File: src/rtl/seg7_pkg.sv
// -----------------------------------------------------------------------------
// seg7_pkg
// Shared definitions for the 7-segment scan driver.
//   - seg7_code_t : 5-bit character code (bit 4 selects the symbol page)
//   - seg7_pat_t  : 7-bit segment pattern {g,f,e,d,c,b,a}, active-high (1 = lit)
//   - SYM_*       : symbol-page character codes
//   - seg7_decode : code -> active-high segment pattern
// -----------------------------------------------------------------------------
package seg7_pkg;

    typedef logic [4:0] seg7_code_t;
    typedef logic [6:0] seg7_pat_t;

    localparam int NUM_DIGITS = 6;

    localparam seg7_code_t SYM_BLANK = 5'h10;
    localparam seg7_code_t SYM_DASH  = 5'h11;
    localparam seg7_code_t SYM_P     = 5'h12;
    localparam seg7_code_t SYM_L     = 5'h13;

    // Codes 00..0F show a hex digit; codes 10..1F are the symbol page,
    // where anything not explicitly defined renders as blank.
    function automatic seg7_pat_t seg7_decode(input seg7_code_t code);
        seg7_pat_t pat;
        pat = 7'h00;
        if (!code[4]) begin
            case (code[3:0])
                4'h0:    pat = 7'h3F;
                4'h1:    pat = 7'h06;
                4'h2:    pat = 7'h5B;
                4'h3:    pat = 7'h4F;
                4'h4:    pat = 7'h66;
                4'h5:    pat = 7'h6D;
                4'h6:    pat = 7'h7D;
                4'h7:    pat = 7'h07;
                4'h8:    pat = 7'h7F;
                4'h9:    pat = 7'h6F;
                4'hA:    pat = 7'h77;
                4'hB:    pat = 7'h7C;
                4'hC:    pat = 7'h39;
                4'hD:    pat = 7'h5E;
                4'hE:    pat = 7'h79;
                default: pat = 7'h71;
            endcase
        end else begin
            case (code)
                SYM_DASH: pat = 7'h40;
                SYM_P:    pat = 7'h73;
                SYM_L:    pat = 7'h38;
                default:  pat = 7'h00;
            endcase
        end
        return pat;
    endfunction

endpackage

File: src/rtl/seg7_scan_driver_decode.sv
// -----------------------------------------------------------------------------
// seg7_decode
// Combinational character decoder, a thin wrapper around the package function
// so the decode shows up as its own instance in the hierarchy.
//   code_i [4:0] : character code
//   seg_o  [6:0] : segment pattern {g,f,e,d,c,b,a}, active-high
// -----------------------------------------------------------------------------
module seg7_decode
    import seg7_pkg::*;
(
    input  logic [4:0] code_i,
    output logic [6:0] seg_o
);

    assign seg_o = seg7_pkg::seg7_decode(code_i);

endmodule

File: src/rtl/seg7_scan_driver.sv
// -----------------------------------------------------------------------------
// seg7_scan_driver
// Time-multiplexed driver for a 6-digit 7-segment display. One digit is
// scanned per slot of SLOT_CYC clocks; the first BLANK_CYC clocks of every
// slot keep all anodes off to suppress ghosting. Character codes are latched
// into a shadow bank once per frame so a frame never mixes old and new codes.
//
// Ports
//   clk           : system clock
//   rst_n         : asynchronous reset, active-low
//   en_i          : display enable
//   in0_i..in5_i  : character codes, in0_i = rightmost digit (an_o[0])
//   dp_in_i [5:0] : decimal-point request per digit, same mapping as an_o
//   an_o    [5:0] : anode selects (registered, polarity per AN_ACTIVE_LOW)
//   seg_o   [6:0] : segments {g,f,e,d,c,b,a} (registered, per SEG_ACTIVE_LOW)
//   dp_o          : decimal point (registered, per SEG_ACTIVE_LOW)
//   frame_tick_o  : one-cycle pulse for each frame-boundary shadow capture
// -----------------------------------------------------------------------------
module seg7_scan_driver
    import seg7_pkg::*;
#(
    parameter int SLOT_CYC       = 50_000,
    parameter int BLANK_CYC      = 500,
    parameter int CNT_W          = 16,
    parameter bit AN_ACTIVE_LOW  = 1'b1,
    parameter bit SEG_ACTIVE_LOW = 1'b1
) (
    input  logic       clk,
    input  logic       rst_n,
    input  logic       en_i,
    input  logic [4:0] in0_i,
    input  logic [4:0] in1_i,
    input  logic [4:0] in2_i,
    input  logic [4:0] in3_i,
    input  logic [4:0] in4_i,
    input  logic [4:0] in5_i,
    input  logic [5:0] dp_in_i,
    output logic [5:0] an_o,
    output logic [6:0] seg_o,
    output logic       dp_o,
    output logic       frame_tick_o
);

    // -------------------------------------------------------------------------
    // Elaboration-time parameter checks
    // -------------------------------------------------------------------------
    generate
        if (SLOT_CYC < 2) begin : g_bad_slot
            $error("seg7_scan_driver: SLOT_CYC must be >= 2");
        end
        if (BLANK_CYC < 0 || BLANK_CYC >= SLOT_CYC) begin : g_bad_blank
            $error("seg7_scan_driver: BLANK_CYC must be in 0..SLOT_CYC-1");
        end
        if (CNT_W < 1 || (CNT_W < 31 && (1 << CNT_W) <= SLOT_CYC - 1)) begin : g_bad_cntw
            $error("seg7_scan_driver: CNT_W too small for SLOT_CYC");
        end
    endgenerate

    localparam logic [CNT_W-1:0] CNT_LAST  = CNT_W'(SLOT_CYC - 1);
    localparam logic [CNT_W-1:0] BLANK_LIM = CNT_W'(BLANK_CYC);
    localparam logic [2:0]       IDX_LAST  = 3'(NUM_DIGITS - 1);

    // Idle (deasserted) levels of the physical outputs
    localparam logic [5:0] AN_IDLE  = AN_ACTIVE_LOW  ? 6'h3F : 6'h00;
    localparam logic [6:0] SEG_IDLE = SEG_ACTIVE_LOW ? 7'h7F : 7'h00;
    localparam logic       DP_IDLE  = SEG_ACTIVE_LOW;

    // -------------------------------------------------------------------------
    // Slot counter / digit index
    // -------------------------------------------------------------------------
    logic [CNT_W-1:0] cnt_q, cnt_d;
    logic [2:0]       idx_q, idx_d;
    logic             slot_end;
    logic             capture;

    assign slot_end = (cnt_q == CNT_LAST);
    assign capture  = en_i && slot_end && (idx_q == IDX_LAST);

    always_comb begin
        cnt_d = cnt_q;
        idx_d = idx_q;
        if (!en_i) begin
            cnt_d = '0;
            idx_d = '0;
        end else if (slot_end) begin
            cnt_d = '0;
            idx_d = (idx_q == IDX_LAST) ? 3'd0 : idx_q + 3'd1;
        end else begin
            cnt_d = cnt_q + 1'b1;
        end
    end

    always_ff @(posedge clk or negedge rst_n) begin
        if (!rst_n) begin
            cnt_q <= '0;
            idx_q <= '0;
        end else begin
            cnt_q <= cnt_d;
            idx_q <= idx_d;
        end
    end

    // -------------------------------------------------------------------------
    // Shadow bank: tracks the inputs while disabled, and otherwise only
    // reloads at the frame boundary so a running frame stays consistent.
    // -------------------------------------------------------------------------
    logic [5:0][4:0] shadow_q, shadow_d;
    logic [5:0]      sdp_q, sdp_d;
    logic [5:0][4:0] code_in;

    assign code_in = {in5_i, in4_i, in3_i, in2_i, in1_i, in0_i};

    always_comb begin
        shadow_d = shadow_q;
        sdp_d    = sdp_q;
        if (!en_i || capture) begin
            shadow_d = code_in;
            sdp_d    = dp_in_i;
        end
    end

    always_ff @(posedge clk or negedge rst_n) begin
        if (!rst_n) begin
            shadow_q <= {NUM_DIGITS{SYM_BLANK}};
            sdp_q    <= '0;
        end else begin
            shadow_q <= shadow_d;
            sdp_q    <= sdp_d;
        end
    end

    // -------------------------------------------------------------------------
    // Decode of the digit currently being scanned
    // -------------------------------------------------------------------------
    logic [4:0] cur_code;
    logic [6:0] cur_pat;
    logic       cur_dp;

    assign cur_code = shadow_q[idx_q];
    assign cur_dp   = sdp_q[idx_q];

    seg7_decode u_decode (
        .code_i (cur_code),
        .seg_o  (cur_pat)
    );

    // -------------------------------------------------------------------------
    // Polarity stage and output registers. Segments keep following the
    // scanned digit during the blank window; only the anode is gated.
    // -------------------------------------------------------------------------
    logic [5:0] an_act;
    logic [5:0] an_d;
    logic [6:0] seg_d;
    logic       dp_d;
    logic       frame_tick_d;

    always_comb begin
        an_act = '0;
        if (en_i && (cnt_q >= BLANK_LIM)) begin
            an_act = 6'b00_0001 << idx_q;
        end
        an_d         = AN_ACTIVE_LOW  ? ~an_act  : an_act;
        seg_d        = SEG_ACTIVE_LOW ? ~cur_pat : cur_pat;
        dp_d         = SEG_ACTIVE_LOW ? ~cur_dp  : cur_dp;
        frame_tick_d = capture;
    end

    always_ff @(posedge clk or negedge rst_n) begin
        if (!rst_n) begin
            an_o         <= AN_IDLE;
            seg_o        <= SEG_IDLE;
            dp_o         <= DP_IDLE;
            frame_tick_o <= 1'b0;
        end else begin
            an_o         <= an_d;
            seg_o        <= seg_d;
            dp_o         <= dp_d;
            frame_tick_o <= frame_tick_d;
        end
    end

endmodule

File: config.mk
export PLATFORM = ihp-sg13g2
export DESIGN_NAME = seg7_scan_driver
export DESIGN_NICKNAME = d
export VERILOG_FILES = /design/src/rtl/seg7_pkg.sv /design/src/rtl/seg7_scan_driver_decode.sv /design/src/rtl/seg7_scan_driver.sv
export SDC_FILE = /design/constraint.sdc
export NUM_CORES = 1
export LEC_CHECK = 0
export BUFFER_PORTS_ARGS = -buffer_cell sg13g2_buf_2
export CORE_MARGIN = 35
export CORE_UTILIZATION = 58
export CTS_CLUSTER_DIAMETER = 120
export DETAILED_ROUTE_END_ITERATION = 8
export GPL_TIMING_DRIVEN = 1
export PLACE_DENSITY = 0.87
export SLEW_MARGIN = 10
export SYNTH_ARGS = -nofsm -noshare
export SYNTH_HDL_FRONTEND = slang
export SYNTH_SLANG_ARGS = --single-unit
export TNS_END_PERCENT = 5
File: constraint.sdc
create_clock -name clk -period 3.75 [get_ports clk]
set_clock_uncertainty 0.1 [all_clocks]
set_input_delay 0.75 -clock clk [delete_from_list [all_inputs] [get_ports clk]]
set_output_delay 0.75 -clock clk [all_outputs]
set_load 0.01 [all_outputs]
-- Word-level counts from Yosys, hierarchy flattened
Memories as Yosys holds them, arrays and structs flattened.
Cells that the tools add are included.
- add/sub/neg operators: 2
- $mul: 0
- divide/modulo/power cells: 0
- magnitude comparators: 2
- equal/unequal tests: 6
- shift operators: 1
- muxes and demuxes: 12
- bitwise gates (word level): 3
- reduce and logical (&&, ||, !) cells: 5
- operators with widths (kind ; number):
    $mux W16 ; 2
    $pmux W7 S3 ; 1
    $add A16 B1 Y16 const B ; 1
    $eq A16 B16 Y1 const B ; 1
    $ge A16 B9 Y1 const B ; 1
    $bmux W5 S3 ; 1
    $eq A5 B5 Y1 const B ; 3
    $mux W3 ; 3
    $mux W7 ; 1
    $not A7 Y7 ; 1
    $mux W6 ; 1
    $not A6 Y6 ; 1
    $shl A1 B3 Y6 const A ; 1
    $mux W5 ; 1
    $lt A3 B4 Y1 const B ; 1
    $add A3 B1 Y3 const B ; 1
    $bmux W1 S3 ; 1
    $eq A3 B3 Y1 const B ; 1
    $logic_and A1 B1 Y1 ; 3
    $ne A2 B1 Y1 const B ; 1
    $logic_not A1 Y1 ; 1
    $logic_or A1 B1 Y1 ; 1
    $mux W1 ; 1
    $not A1 Y1 ; 1
- flip-flop bits (word level): 70
- latch bits: 0
- memory bits (writable): 0
- bits in read-only memories: 112
- input port bits: 39
- logic and storage cells: 45
- memories kept: 1
- memories (memory ; words ; bits a word ; read ports ; clocked after memory_dff ; write ports ; line ; text):
    (no name shown) ; 16 ; 7 ; 1 ; 0 ; 0 ; seg7_pkg.sv:27 ; case (code[3:0])

-- Logic depth before layout (Yosys ltp)
Gate-level depths: netlist (run 1).
- depth after elaboration: 6
- depth in mapped cells: 10
- depth with buffers taken out: 7

-- Hierarchy
From an unflattened synthesis (run 1), not the netlist that was laid out.
- cells, all modules: 336
- area total of the unflattened synthesis: 6510.0 µm²
- by module, submodules not included (module ; instances ; cells an instance ; area each (µm²) ; sequential area each (µm²)):
    seg7_scan_driver ; 1 ; 284 ; 5858.6 ; 3429.2
    seg7_decode ; 1 ; 52 ; 651.4 ; 0.0

-- Worst setup path before layout (run 1)
Ideal clock, no wire load.
- kind: input-to-reg
- start point: input port en_i
- end point: register shadow_q[25] (netlist bit)
- setup time: 0.122 ns
- arrival: 1.153 ns
- required time: 3.528 ns
- slack: 2.375 ns
- stages on the path: 4
- buffers on the path: 2
- path through: o21ai_1 -> buf_8 -> buf_16 -> mux2_1
- word-level cells in the longest chain between the ends: 3
- elaborated cells on any way between the ends: 4
- those cells by class: reduce/logical (4)
- RTL lines (what ; line ; text):
    from (decl) ; seg7_scan_driver.sv:30 ; input logic en_i,
    $logic_and A1 B1 Y1 (2 in series) ; seg7_scan_driver.sv:77 ; assign capture = en_i && slot_end && (idx_q == IDX_LAST);
    $logic_or A1 B1 Y1 * ; seg7_scan_driver.sv:116 ; if (!en_i || capture) begin
    to (signal assigned) ; seg7_scan_driver.sv:124 ; shadow_q <= {NUM_DIGITS{SYM_BLANK}};
    to (signal assigned) ; seg7_scan_driver.sv:127 ; shadow_q <= shadow_d;
    to (decl) ; seg7_scan_driver.sv:107 ; logic [5:0][4:0] shadow_q, shadow_d;
Every way passes the cells marked *; elsewhere a longest branch is shown, timed or not.
A chain may end at the register's enable or synchronous reset.

-- Worst setup path after layout (run 1)
- start point: register cnt_q[13]
- end point: register shadow_q[9] (netlist bit)
- word-level cells in the longest chain between the ends: 4
- RTL lines (what ; line ; text):
    from (decl) ; seg7_scan_driver.sv:71 ; logic [CNT_W-1:0] cnt_q, cnt_d;
    from (signal assigned) ; seg7_scan_driver.sv:98 ; cnt_q <= cnt_d;
    $eq A16 B16 Y1 ; seg7_scan_driver.sv:76 ; assign slot_end = (cnt_q == CNT_LAST);
    $logic_and A1 B1 Y1 (2 in series) ; seg7_scan_driver.sv:77 ;
    $logic_or A1 B1 Y1 ; seg7_scan_driver.sv:116 ;
No other way between the ends.

==> results.md, run 1 <==
- Synthesis-to-finish area growth: 12.6%
- Total GRT Usage: ~4.9%
- Avg WL per Cell: about 25 um
- Post-layout nets: 459
- Die W: ~170 um
- First-pass GRT wire length: 17200 um
- Slew @ Worst Pin: between 200 and 250 ps
- Clock buffer count from CTS: 17
- Min Tclk post-route: ~1900 ps
- YS warnings: 1
- Post-route ant nets: 0
- Internal: 1.46 mW
- Crit path launch type: register
- Setup Fix Bufs, Post-CTS: 0
- Residual DRC: 0
- Slew Viols, Final: 0
- Status: finished with violations
- Htree depth: 4
- Pins over their fanout limit: 1
- Clock buffer depth: 2
- Mapped Cells: between 300 and 400
- Share of cells above drive strength 1: 17.5%
- Die Y: around 170 um
- Vias: between 2000 and 3000
- Final setup fails: 0
- Period utilisation layout: between 40% and 50%
- Largest net degree at the start of global routing: 17
- Total Wirelength: between 10000 and 15000 um
- Count of cell types in the netlist: 32
- RSZ-0062 raised after global routing: no
- Initial Util: roughly 60%
- GR Overflow Total: 0
- Post-CTS sizing: 0
- Lkg Pwr: roughly 240 nW
- Required time of the critical path: approximately 3900 ps
- DRT iter0 DRCs: ~90
- Failing checks: fanout limit
- Clock Latency Late Sink: between 300 and 400 ps
- Final GP Congestion: about 0.53
- Worst slew margin: 90.7%
- Number of synthesized register bits: 70
- NetSw: roughly 0.28 mW
- TritonCTS clock tree: done
- CTS Hold Bufs: 0
- Seq/Total Area, Yosys: a little over half
- Die area: a little over 30000 um^2
- Switching Share: about 16%
- Sequential share of power: 62.0%
- Power density cells: about 240 nW/um^2
- Vias per inst: ~6.0
- Syn avg cell area: around 19 um^2
- Initial antenna violation count: 0
- Fmax: about 540 MHz
- # clock sinks: 70
- I/O pin count: 54
- Critical Path End Type: register
- VDD IR-drop max: about 2700 uV
- Endpoints failing hold: 0
- Non-Filler Instances: approximately 430
- Hold Crit Class: register to register
- Port buffer count: 53
- CTS clock-pin slew for the worst setup and hold paths: about 30 ps
- Hold Worst Slack: around 210 ps
- Num rows: 26
- Crit Path Category: register to register
- Crit Path Max Fanout: 8
- Vias in the first global route: 2734
- CTS root buffer: buf_4
- Combinational share of power: under 10%
- HPWL after DPL: roughly 8600 um
- Cells after DPL: 401
- Area of the mapped netlist: between 6000 and 7000 um^2
- Max Cap Viol: 0
- TNS Setup: 0 ps
- Tapcell Cnt: 0
- Core Area: ~10000 um^2
- Clk pwr share: between 30% and 40%
- Post-synth top flop: dfrbpq_1
- Arr. time, crit path: approximately 2000 ps
- Pwr Total: 1.74 mW
- Post-Syn Nets: 374
- Final core utilization: a little over two thirds
- Diode count: 0
- Pre-antenna DRT Iters: 5
==> cells in the final DEF, fill, tap and decap left out, types with 2 or more instances in the layout <==
cell | synthesis | layout
buf_8 | 5 | 16
a221oi_1 | 4 | 4
buf_1 | 3 | 32
a22oi_1 | 4 | 4
or4_1 | 2 | 2
or2_1 | 2 | 2
nor2b_1 | 6 | 6
nand2_1 | 28 | 28
xnor2_1 | 9 | 9
mux2_1 | 32 | 32
nor4_1 | 4 | 4
nor2_1 | 31 | 31
inv_2 | 2 | 2
o21ai_1 | 23 | 23
inv_1 | 21 | 31
xor2_1 | 8 | 8
nand3_1 | 7 | 7
nand4_1 | 7 | 7
nor3_1 | 16 | 16
and2_1 | 6 | 6
nand2b_1 | 10 | 10
a21oi_1 | 18 | 18
buf_2 | 6 | 53
dfrbpq_1 | 70 | 70
==> through the flow <==
| stage | worst slack, ps | instance area [um^2] |
|---|---|---|
| finish | 1880 | 7130 |
| global route | 1740 | 7130 |
| CTS | 1890 | 7130 |
| detailed placement | 1870 | 6680 |
| global placement | 1930 | 6680 |
| floorplan | 2370 | 6330 |
==> power by group through the flow <==
stage / logic, mW / registers, mW / clock network (mW)
after floorplan: 0.0918 / 1.08 / 0
after global placement: 0.131 / 1.09 / 0
after detailed placement: 0.136 / 1.09 / 0
after CTS: 0.136 / 1.08 / 0.537
after global routing: 0.151 / 1.08 / 0.571
final: 0.135 / 1.08 / 0.526
==> flip-flops by register name, summed over array words and instances (netlist names) <==
| name | flops |
|---|---|
| an_o | 6 |
| cnt_q | 16 |
| dp_o | 1 |
| frame_tick_o | 1 |
| idx_q | 3 |
| sdp_q | 6 |
| seg_o | 7 |
| shadow_q | 30 |
==> final cells by class <==
class                   instances  area (um^2)
inverters                      23          129
fillers                       467         3110
clock buffers                  17          392
clock inverters                10         54.4
repair buffers                 85          713
multi-input cells             223         2410
flip-flops and latches         70         3430
==> cell families after synthesis <==
logic type	count (synthesis)	share of synthesized area [%]
multiplexers	33	9.78
flip-flops	70	54.2
buffers and inverters	42	7.71
AO/OA/AOI/OAI	51	7.91
AND/OR/NAND/NOR	122	16.5
XOR/XNOR	17	3.90
==> layer usage <==
metal / global-route usage (%) / up-vias / wire, um
Metal1: - / 1372 / -
Metal2: 11.6 / 1155 / 5440
Metal3: 8.39 / 45 / 5140
Metal4: 0 / 5 / 251
Metal5: 0 / - / 42
==> critical path, cell delays in order (launching register included) <==
cell      delay, ps
dfrbpq_1        210
or4_1           230
or4_1           280
o21ai_1         180
buf_1           220
buf_1           220
buf_1           180
nor2_1           60
a21oi_1          70
==> path summary, 6_finish.rpt <==
path / slack [ps] / startpoint / depth (start not counted) / end
worst max-delay path: 1880 / cnt_q[13] / 8 / shadow_q[9]
worst min-delay path: 210 / cnt_q[0] / 1 / cnt_q[0]
worst max register to register: 1880 / cnt_q[13] / 8 / shadow_q[9]
worst min register to register: 210 / cnt_q[0] / 1 / cnt_q[0]
max in group asynchronous: 2260 / rst_n / 4 / shadow_q[1]
min in group asynchronous: 510 / rst_n / 1 / shadow_q[28]
==> synthesized netlist by cell type, types with 7 or more instances <==
| library cell | count | area, um^2 |
|---|---|---|
| nand4_1 | 7 | 76.2 |
| dfrbpq_1 | 70 | 3430 |
| nor3_1 | 16 | 145 |
| a21oi_1 | 18 | 163 |
| nand2b_1 | 10 | 90.7 |
| nand3_1 | 7 | 63.5 |
| inv_1 | 21 | 114 |
| xnor2_1 | 9 | 131 |
| nor2_1 | 31 | 225 |
| mux2_1 | 32 | 581 |
| xor2_1 | 8 | 116 |
| nand2_1 | 28 | 203 |
| o21ai_1 | 23 | 209 |
(Power assumes the default switching activity.)
==> run 2: changes to the inputs <==
--- a/config.mk
+++ b/config.mk
@@ -7,11 +7,11 @@
 export LEC_CHECK = 0
 export BUFFER_PORTS_ARGS = -buffer_cell sg13g2_buf_2
 export CORE_MARGIN = 35
-export CORE_UTILIZATION = 58
+export CORE_UTILIZATION = 57
 export CTS_CLUSTER_DIAMETER = 120
 export DETAILED_ROUTE_END_ITERATION = 8
 export GPL_TIMING_DRIVEN = 1
-export PLACE_DENSITY = 0.87
+export PLACE_DENSITY = 0.86
 export SLEW_MARGIN = 10
 export SYNTH_ARGS = -nofsm -noshare
 export SYNTH_HDL_FRONTEND = slang
==> constraint.sdc (replaced) <==
create_clock -name clk -period 1.8 [get_ports clk]
set_clock_uncertainty 0.1 [all_clocks]
set_input_delay 0.36 -clock clk [delete_from_list [all_inputs] [get_ports clk]]
set_output_delay 0.36 -clock clk [all_outputs]
set_load 0.01 [all_outputs]
==> results.md, run 2 (synthesis results as in run 1) <==
- # fillers: about 520
- Hold Worst Slack: ~55 ps
- CTS clock-pin slew for the worst setup and hold paths: roughly 30 ps
- Clock buffer count from CTS: 17
- Required time of the critical path: roughly 1900 ps
- Initial antenna violation count: 0
- Failing checks: fanout limit
- Share of cells above drive strength 1: 18.4%
- Residual DRC: 0
- Vias in the first global route: around 2700
- CTS root buffer: buf_4
- Pre-antenna DRT Iters: 4
- Family with the most delay on the worst path: simple AND/OR/NAND/NOR gates
- Slew Viols, Final: 0
- Die W: about 180 um
- First-pass GRT wire length: ~18000 um
- Hold Crit Class: input pin to register
- Post-route ant nets: 0
- Die area: 30700 um^2
- Core Area: between 10000 and 15000 um^2
- VDD IR-drop max: approximately 4800 uV
- RSZ-0062 raised after global routing: no
- Diode count: 0
- Commonest non-fill, non-tap cell in the layout: dfrbpq_1
- DRT iter0 DRCs: between 100 and 150
- Initial Util: slightly below 60%
- Max Cap Viol: 0
- Arr. time, crit path: approximately 1800 ps
- Worst slew margin: 90.7%
- Pre-CTS setup slack: 166 ps
- Crit Path Category: register to register
- Critical path cell sequence: or4_1 -> or4_1 -> o21ai_1 -> buf_2 -> buf_1 -> mux2_1
- Vias per inst: ~6.2
- Total Wirelength: approximately 11000 um
- Synthesis-to-finish area growth: 13.5%
- Register-to-Register Setup Slack: 150 ps
- Post-CTS sizing: 0
- Die Y: between 150 and 200 um
- Period utilisation layout: 91.6%
- Bufs and invs on worst path: 2
- Pins over their fanout limit: 1
- Htree depth: 4
- CTS Hold Bufs: 0
- Worst path depth: 6
- Metal3 routed WL: about 4800 um
- RR Endpoint: sdp_q[2]
- Lkg Pwr: around 270 nW
- Worst Slack Setup Final: 151 ps
- Crit path launch type: register
- Total GRT Usage: 5.09%
- CP peak stage delay: 280 ps
- Final setup fails: 0
- Clock Latency Late Sink: roughly 330 ps
- Most common cell on crit path: or4_1
- Slew @ Worst Pin: around 230 ps
- Power density cells: between 500 and 600 nW/um^2
- R2R Path Start: cnt_q[13]
- Pwr Total: 3.64 mW
- Post-layout nets: between 400 and 500
- Critical Path End Type: register
- WL Metal2: approximately 6200 um
- Status: finished with violations
- Most frequent cells in the layout: dfrbpq_1 (70), buf_2 (58), buf_1 (33), mux2_1 (32)
- Final GP Congestion: approximately 0.5
- GR Overflow Total: 0
- Setup Fix Bufs, Post-CTS: 0
- CP max stage cell: or4_1
- Fmax: roughly 610 MHz
- Largest register by flop count: shadow_q
- Worst Setup SP: cnt_q[13]
- TNS Setup: 0 ps
- Avg WL per Cell: ~26 um
- Crit Path Max Fanout: 8
- TritonCTS clock tree: done
- Min Tclk post-route: 1650 ps
- Largest register FFs: 30
- R2R depth: 6
- WL Metal4: 370 um
- HPWL after DPL: between 9000 and 10000 um
- Port buffer count: between 50 and 60
- Num rows: 27
- Vias: ~2700
- # clock sinks: 70
- Endpoints failing hold: 0
- Tapcell Cnt: 0
- Worst Setup EP: sdp_q[2]
- Largest net degree at the start of global routing: 17
- Regs by FF count: shadow_q x30, cnt_q x16, seg_o x7
- Clock buffer depth: 2
- I/O pin count: 54
-- run 2: cell count changes in the layout (fill, tap and decap cells not counted) --
cell | before | now
buf_2 | 53 | 58
buf_1 | 32 | 33
-- run 2: power by group --
part           switching (mW)  internal [mW]  total, mW
clock network           0.421          0.685       1.11
logic                   0.147          0.138      0.285
registers              0.0387           2.21       2.25
-- run 2: how the worst min path moves through the flow --
stage / start / end / slack, ps / depth (start not counted)
final: in3_i[4] / shadow_q[19] / 60 / 2
after global routing: in3_i[4] / shadow_q[19] / 20 / 2
after CTS: in3_i[4] / shadow_q[19] / 40 / 2
after detailed placement: cnt_q[0] / cnt_q[0] / 190 / 1
after global placement: cnt_q[0] / cnt_q[0] / 190 / 1
after floorplan: cnt_q[0] / cnt_q[0] / 180 / 1
-- run 2: metal layers --
layer / vias up / share of wire (%) / global-route usage [%]
Metal1: 1392 / - / -
Metal2: 1214 / 54 / 13.4
Metal3: 86 / 42 / 7.56
Metal4: 0 / 3.3 / 0
Metal5: - / 0 / 0
-- run 2: final cells by class --
| class | count | area, um^2 | area share (%) |
|---|---|---|---|
| sequential | 70 | 3430 | 47.8 |
| multi-input combinational | 223 | 2410 | 33.6 |
| timing repair buffer | 91 | 766 | 10.7 |
| clock buffer | 17 | 392 | 5.46 |
| inverter | 23 | 129 | 1.79 |
| clock inverter | 10 | 54.4 | 0.758 |
-- run 2: metrics by stage --
stage | utilization [%] | area (um^2) | instances
floorplan | - | 6330 | 335
global placement | 62.8 | 6730 | 407
detailed placement | 62.8 | 6730 | 407
CTS | 66.9 | 7180 | 434
global route | 66.9 | 7180 | 434
finish | 66.9 | 7180 | 434
==> run 3: changes to the inputs <==
--- a/config.mk
+++ b/config.mk
@@ -5,13 +5,14 @@
 export SDC_FILE = /design/constraint.sdc
 export NUM_CORES = 1
 export LEC_CHECK = 0
-export BUFFER_PORTS_ARGS = -buffer_cell sg13g2_buf_2
 export CORE_MARGIN = 35
-export CORE_UTILIZATION = 57
+export CORE_UTILIZATION = 58
 export CTS_CLUSTER_DIAMETER = 120
 export DETAILED_ROUTE_END_ITERATION = 8
+export DONT_BUFFER_PORTS = 1
 export GPL_TIMING_DRIVEN = 1
-export PLACE_DENSITY = 0.86
+export PLACE_DENSITY = 0.81
+export RECOVER_POWER = 50
 export SLEW_MARGIN = 10
 export SYNTH_ARGS = -nofsm -noshare
 export SYNTH_HDL_FRONTEND = slang
==> results.md, run 3 (synthesis results as in run 1) <==
- Endpoints failing hold: 0
- Register-to-Register Setup Slack: between 150 and 200 ps
- RSZ-0062 raised after global routing: no
- Placed Area: about 6000 um^2
- Required time of the critical path: approximately 1900 ps
- HPWL after DPL: 8060 um
- Crit Path Category: register to register
- DRT iter0 DRCs: 123
- Internal: between 3 and 4 mW
- TritonCTS clock tree: done
- Non-Filler Instances: roughly 370
- CTS root buffer: buf_4
- First-pass GRT wire length: roughly 17000 um
- Avg WL per Cell: 28.6 um
- Total GRT Usage: under 10%
- Period utilisation layout: between 90% and 100%
- Cells after DPL: 340
- Largest register by flop count: shadow_q
- Die W: approximately 170 um
- Pre-antenna DRT Iters: 5
- WL Metal2: 5400 um
- Critical Path End Type: register
- Final GP Congestion: 0.524
- Post-route ant nets: 0
- Min Tclk post-route: around 1600 ps
- Slew Viols, Final: 0
- Synthesis-to-finish area growth: 6.22%
- Residual DRC: 0
- Sequential share of power: 62.8%
- Vias: 2430
- TNS Setup: 0 ps
- Initial antenna violation count: 0
- Post-route cell area: a little under 7000 um^2
- Setup Fix Bufs, Post-CTS: 0
- WL Metal4: just over 300 um
- Share of cells above drive strength 1: ~6.4%
- Post-CTS sizing: 0
- Top sig layer: Metal5
- Failing checks: fanout limit
- Port buffer count: 0
- Worst Slack Setup Final: between 150 and 200 ps
- Crit path launch type: register
- Diode count: 0
- Combinational share of power: under 10%
- I/O pin count: 54
- Max Cap Viol: 0
- Clock Latency Late Sink: 340 ps
- CTS Hold Bufs: 6
- Clock buffer depth: 2
- Pins over their fanout limit: 1
- VDD IR-drop max: around 4600 uV
- Clk pwr share: 31.1%
- Tapcell Cnt: 0
- GR Overflow Total: 0
- Largest register FFs: 30
- Largest net degree at the start of global routing: slightly above 70
- Post-layout nets: about 410
- Die area: about 30000 um^2
- Switching Share: around 16%
- Vias per inst: roughly 6.5
- Final setup fails: 0
- Fmax: roughly 610 MHz
- Core Area: 10200 um^2
- CTS clock-pin slew for the worst setup and hold paths: 30 ps
- Total Wirelength: approximately 11000 um
- Initial Util: between 60 and 70%
- Commonest non-fill, non-tap cell in the layout: dfrbpq_1
- Status: finished with violations
- NetSw: a little under 0.6 mW
- Pre-CTS setup slack: approximately 180 ps
- Arr. time, crit path: around 1800 ps
- Metal3 routed WL: about 5000 um
- Lkg Pwr: between 200 and 300 nW
- Hold Crit Class: input pin to async pin
- Power density cells: 534 nW/um^2
- Crit Path Max Fanout: 8
- Clock buffer count from CTS: 17
- Vias in the first global route: roughly 2500
- Slew @ Worst Pin: approximately 230 ps
- Die Y: between 150 and 200 um
- Num rows: 26
- Most frequent cells in the layout: dfrbpq_1 (70), mux2_1 (32), nor2_1 (31), inv_1 (31), nand2_1 (28)
- # clock sinks: 70
- Worst slew margin: 90.9%
- Htree depth: 4
- Regs by FF count: shadow_q x30, cnt_q x16, seg_o x7
run 3: final cells by class:
cell class              count  area, um^2
inverters                  23         129
multi-input cells         223        2410
repair buffers             31         307
fillers                   485        3520
clock buffers              17         392
clock inverters            10        54.4
flip-flops and latches     70        3430
run 3: worst max-delay path: stages (launching register included):
cell,delay (ps)
dfrbpq_1,270
buf_1,140
nand2b_1,90
a21oi_1,80
o21ai_1,180
nand2_1,240
buf_1,150
nor4_1,140
nor3_1,80
o21ai_1,40
run 3: power by group through the flow:
stage          Clock [mW]  Combinational [mW]  Sequential (mW)
2_1_floorplan           0               0.191             2.26
3_3_place_gp            0               0.207             2.27
3_5_place_dp            0               0.214             2.27
4_1_cts              1.13               0.223             2.25
5_1_grt              1.20               0.249             2.26
6_report             1.11               0.221             2.25
run 3: worst paths after layout:
kind,from,end,depth (start not counted)
min,rst_n,shadow_q[29],0
min in group clk,in2_i[2],shadow_q[12],1
min reg2reg,cnt_q[0],cnt_q[0],1
max,idx_q[2],seg_o[0],9
max reg2reg,idx_q[2],seg_o[0],9
max in group asynchronous,rst_n,shadow_q[10],0
run 3: through the flow:
stage	hold WS (ps)	power [mW]	util, %
floorplan	175	2.45	-
global placement	188	2.47	60.2
detailed placement	194	2.48	60.2
CTS	0.734	3.60	65.5
global route	19.3	3.70	65.7
finish	28.1	3.59	65.7
run 3: metal layers:
layer | vias up | global-route usage [%]
Metal4 | 2 | 0
Metal3 | 53 | 8.19
Metal1 | 1264 | -
Metal2 | 1111 | 11.7
Metal5 | - | 0
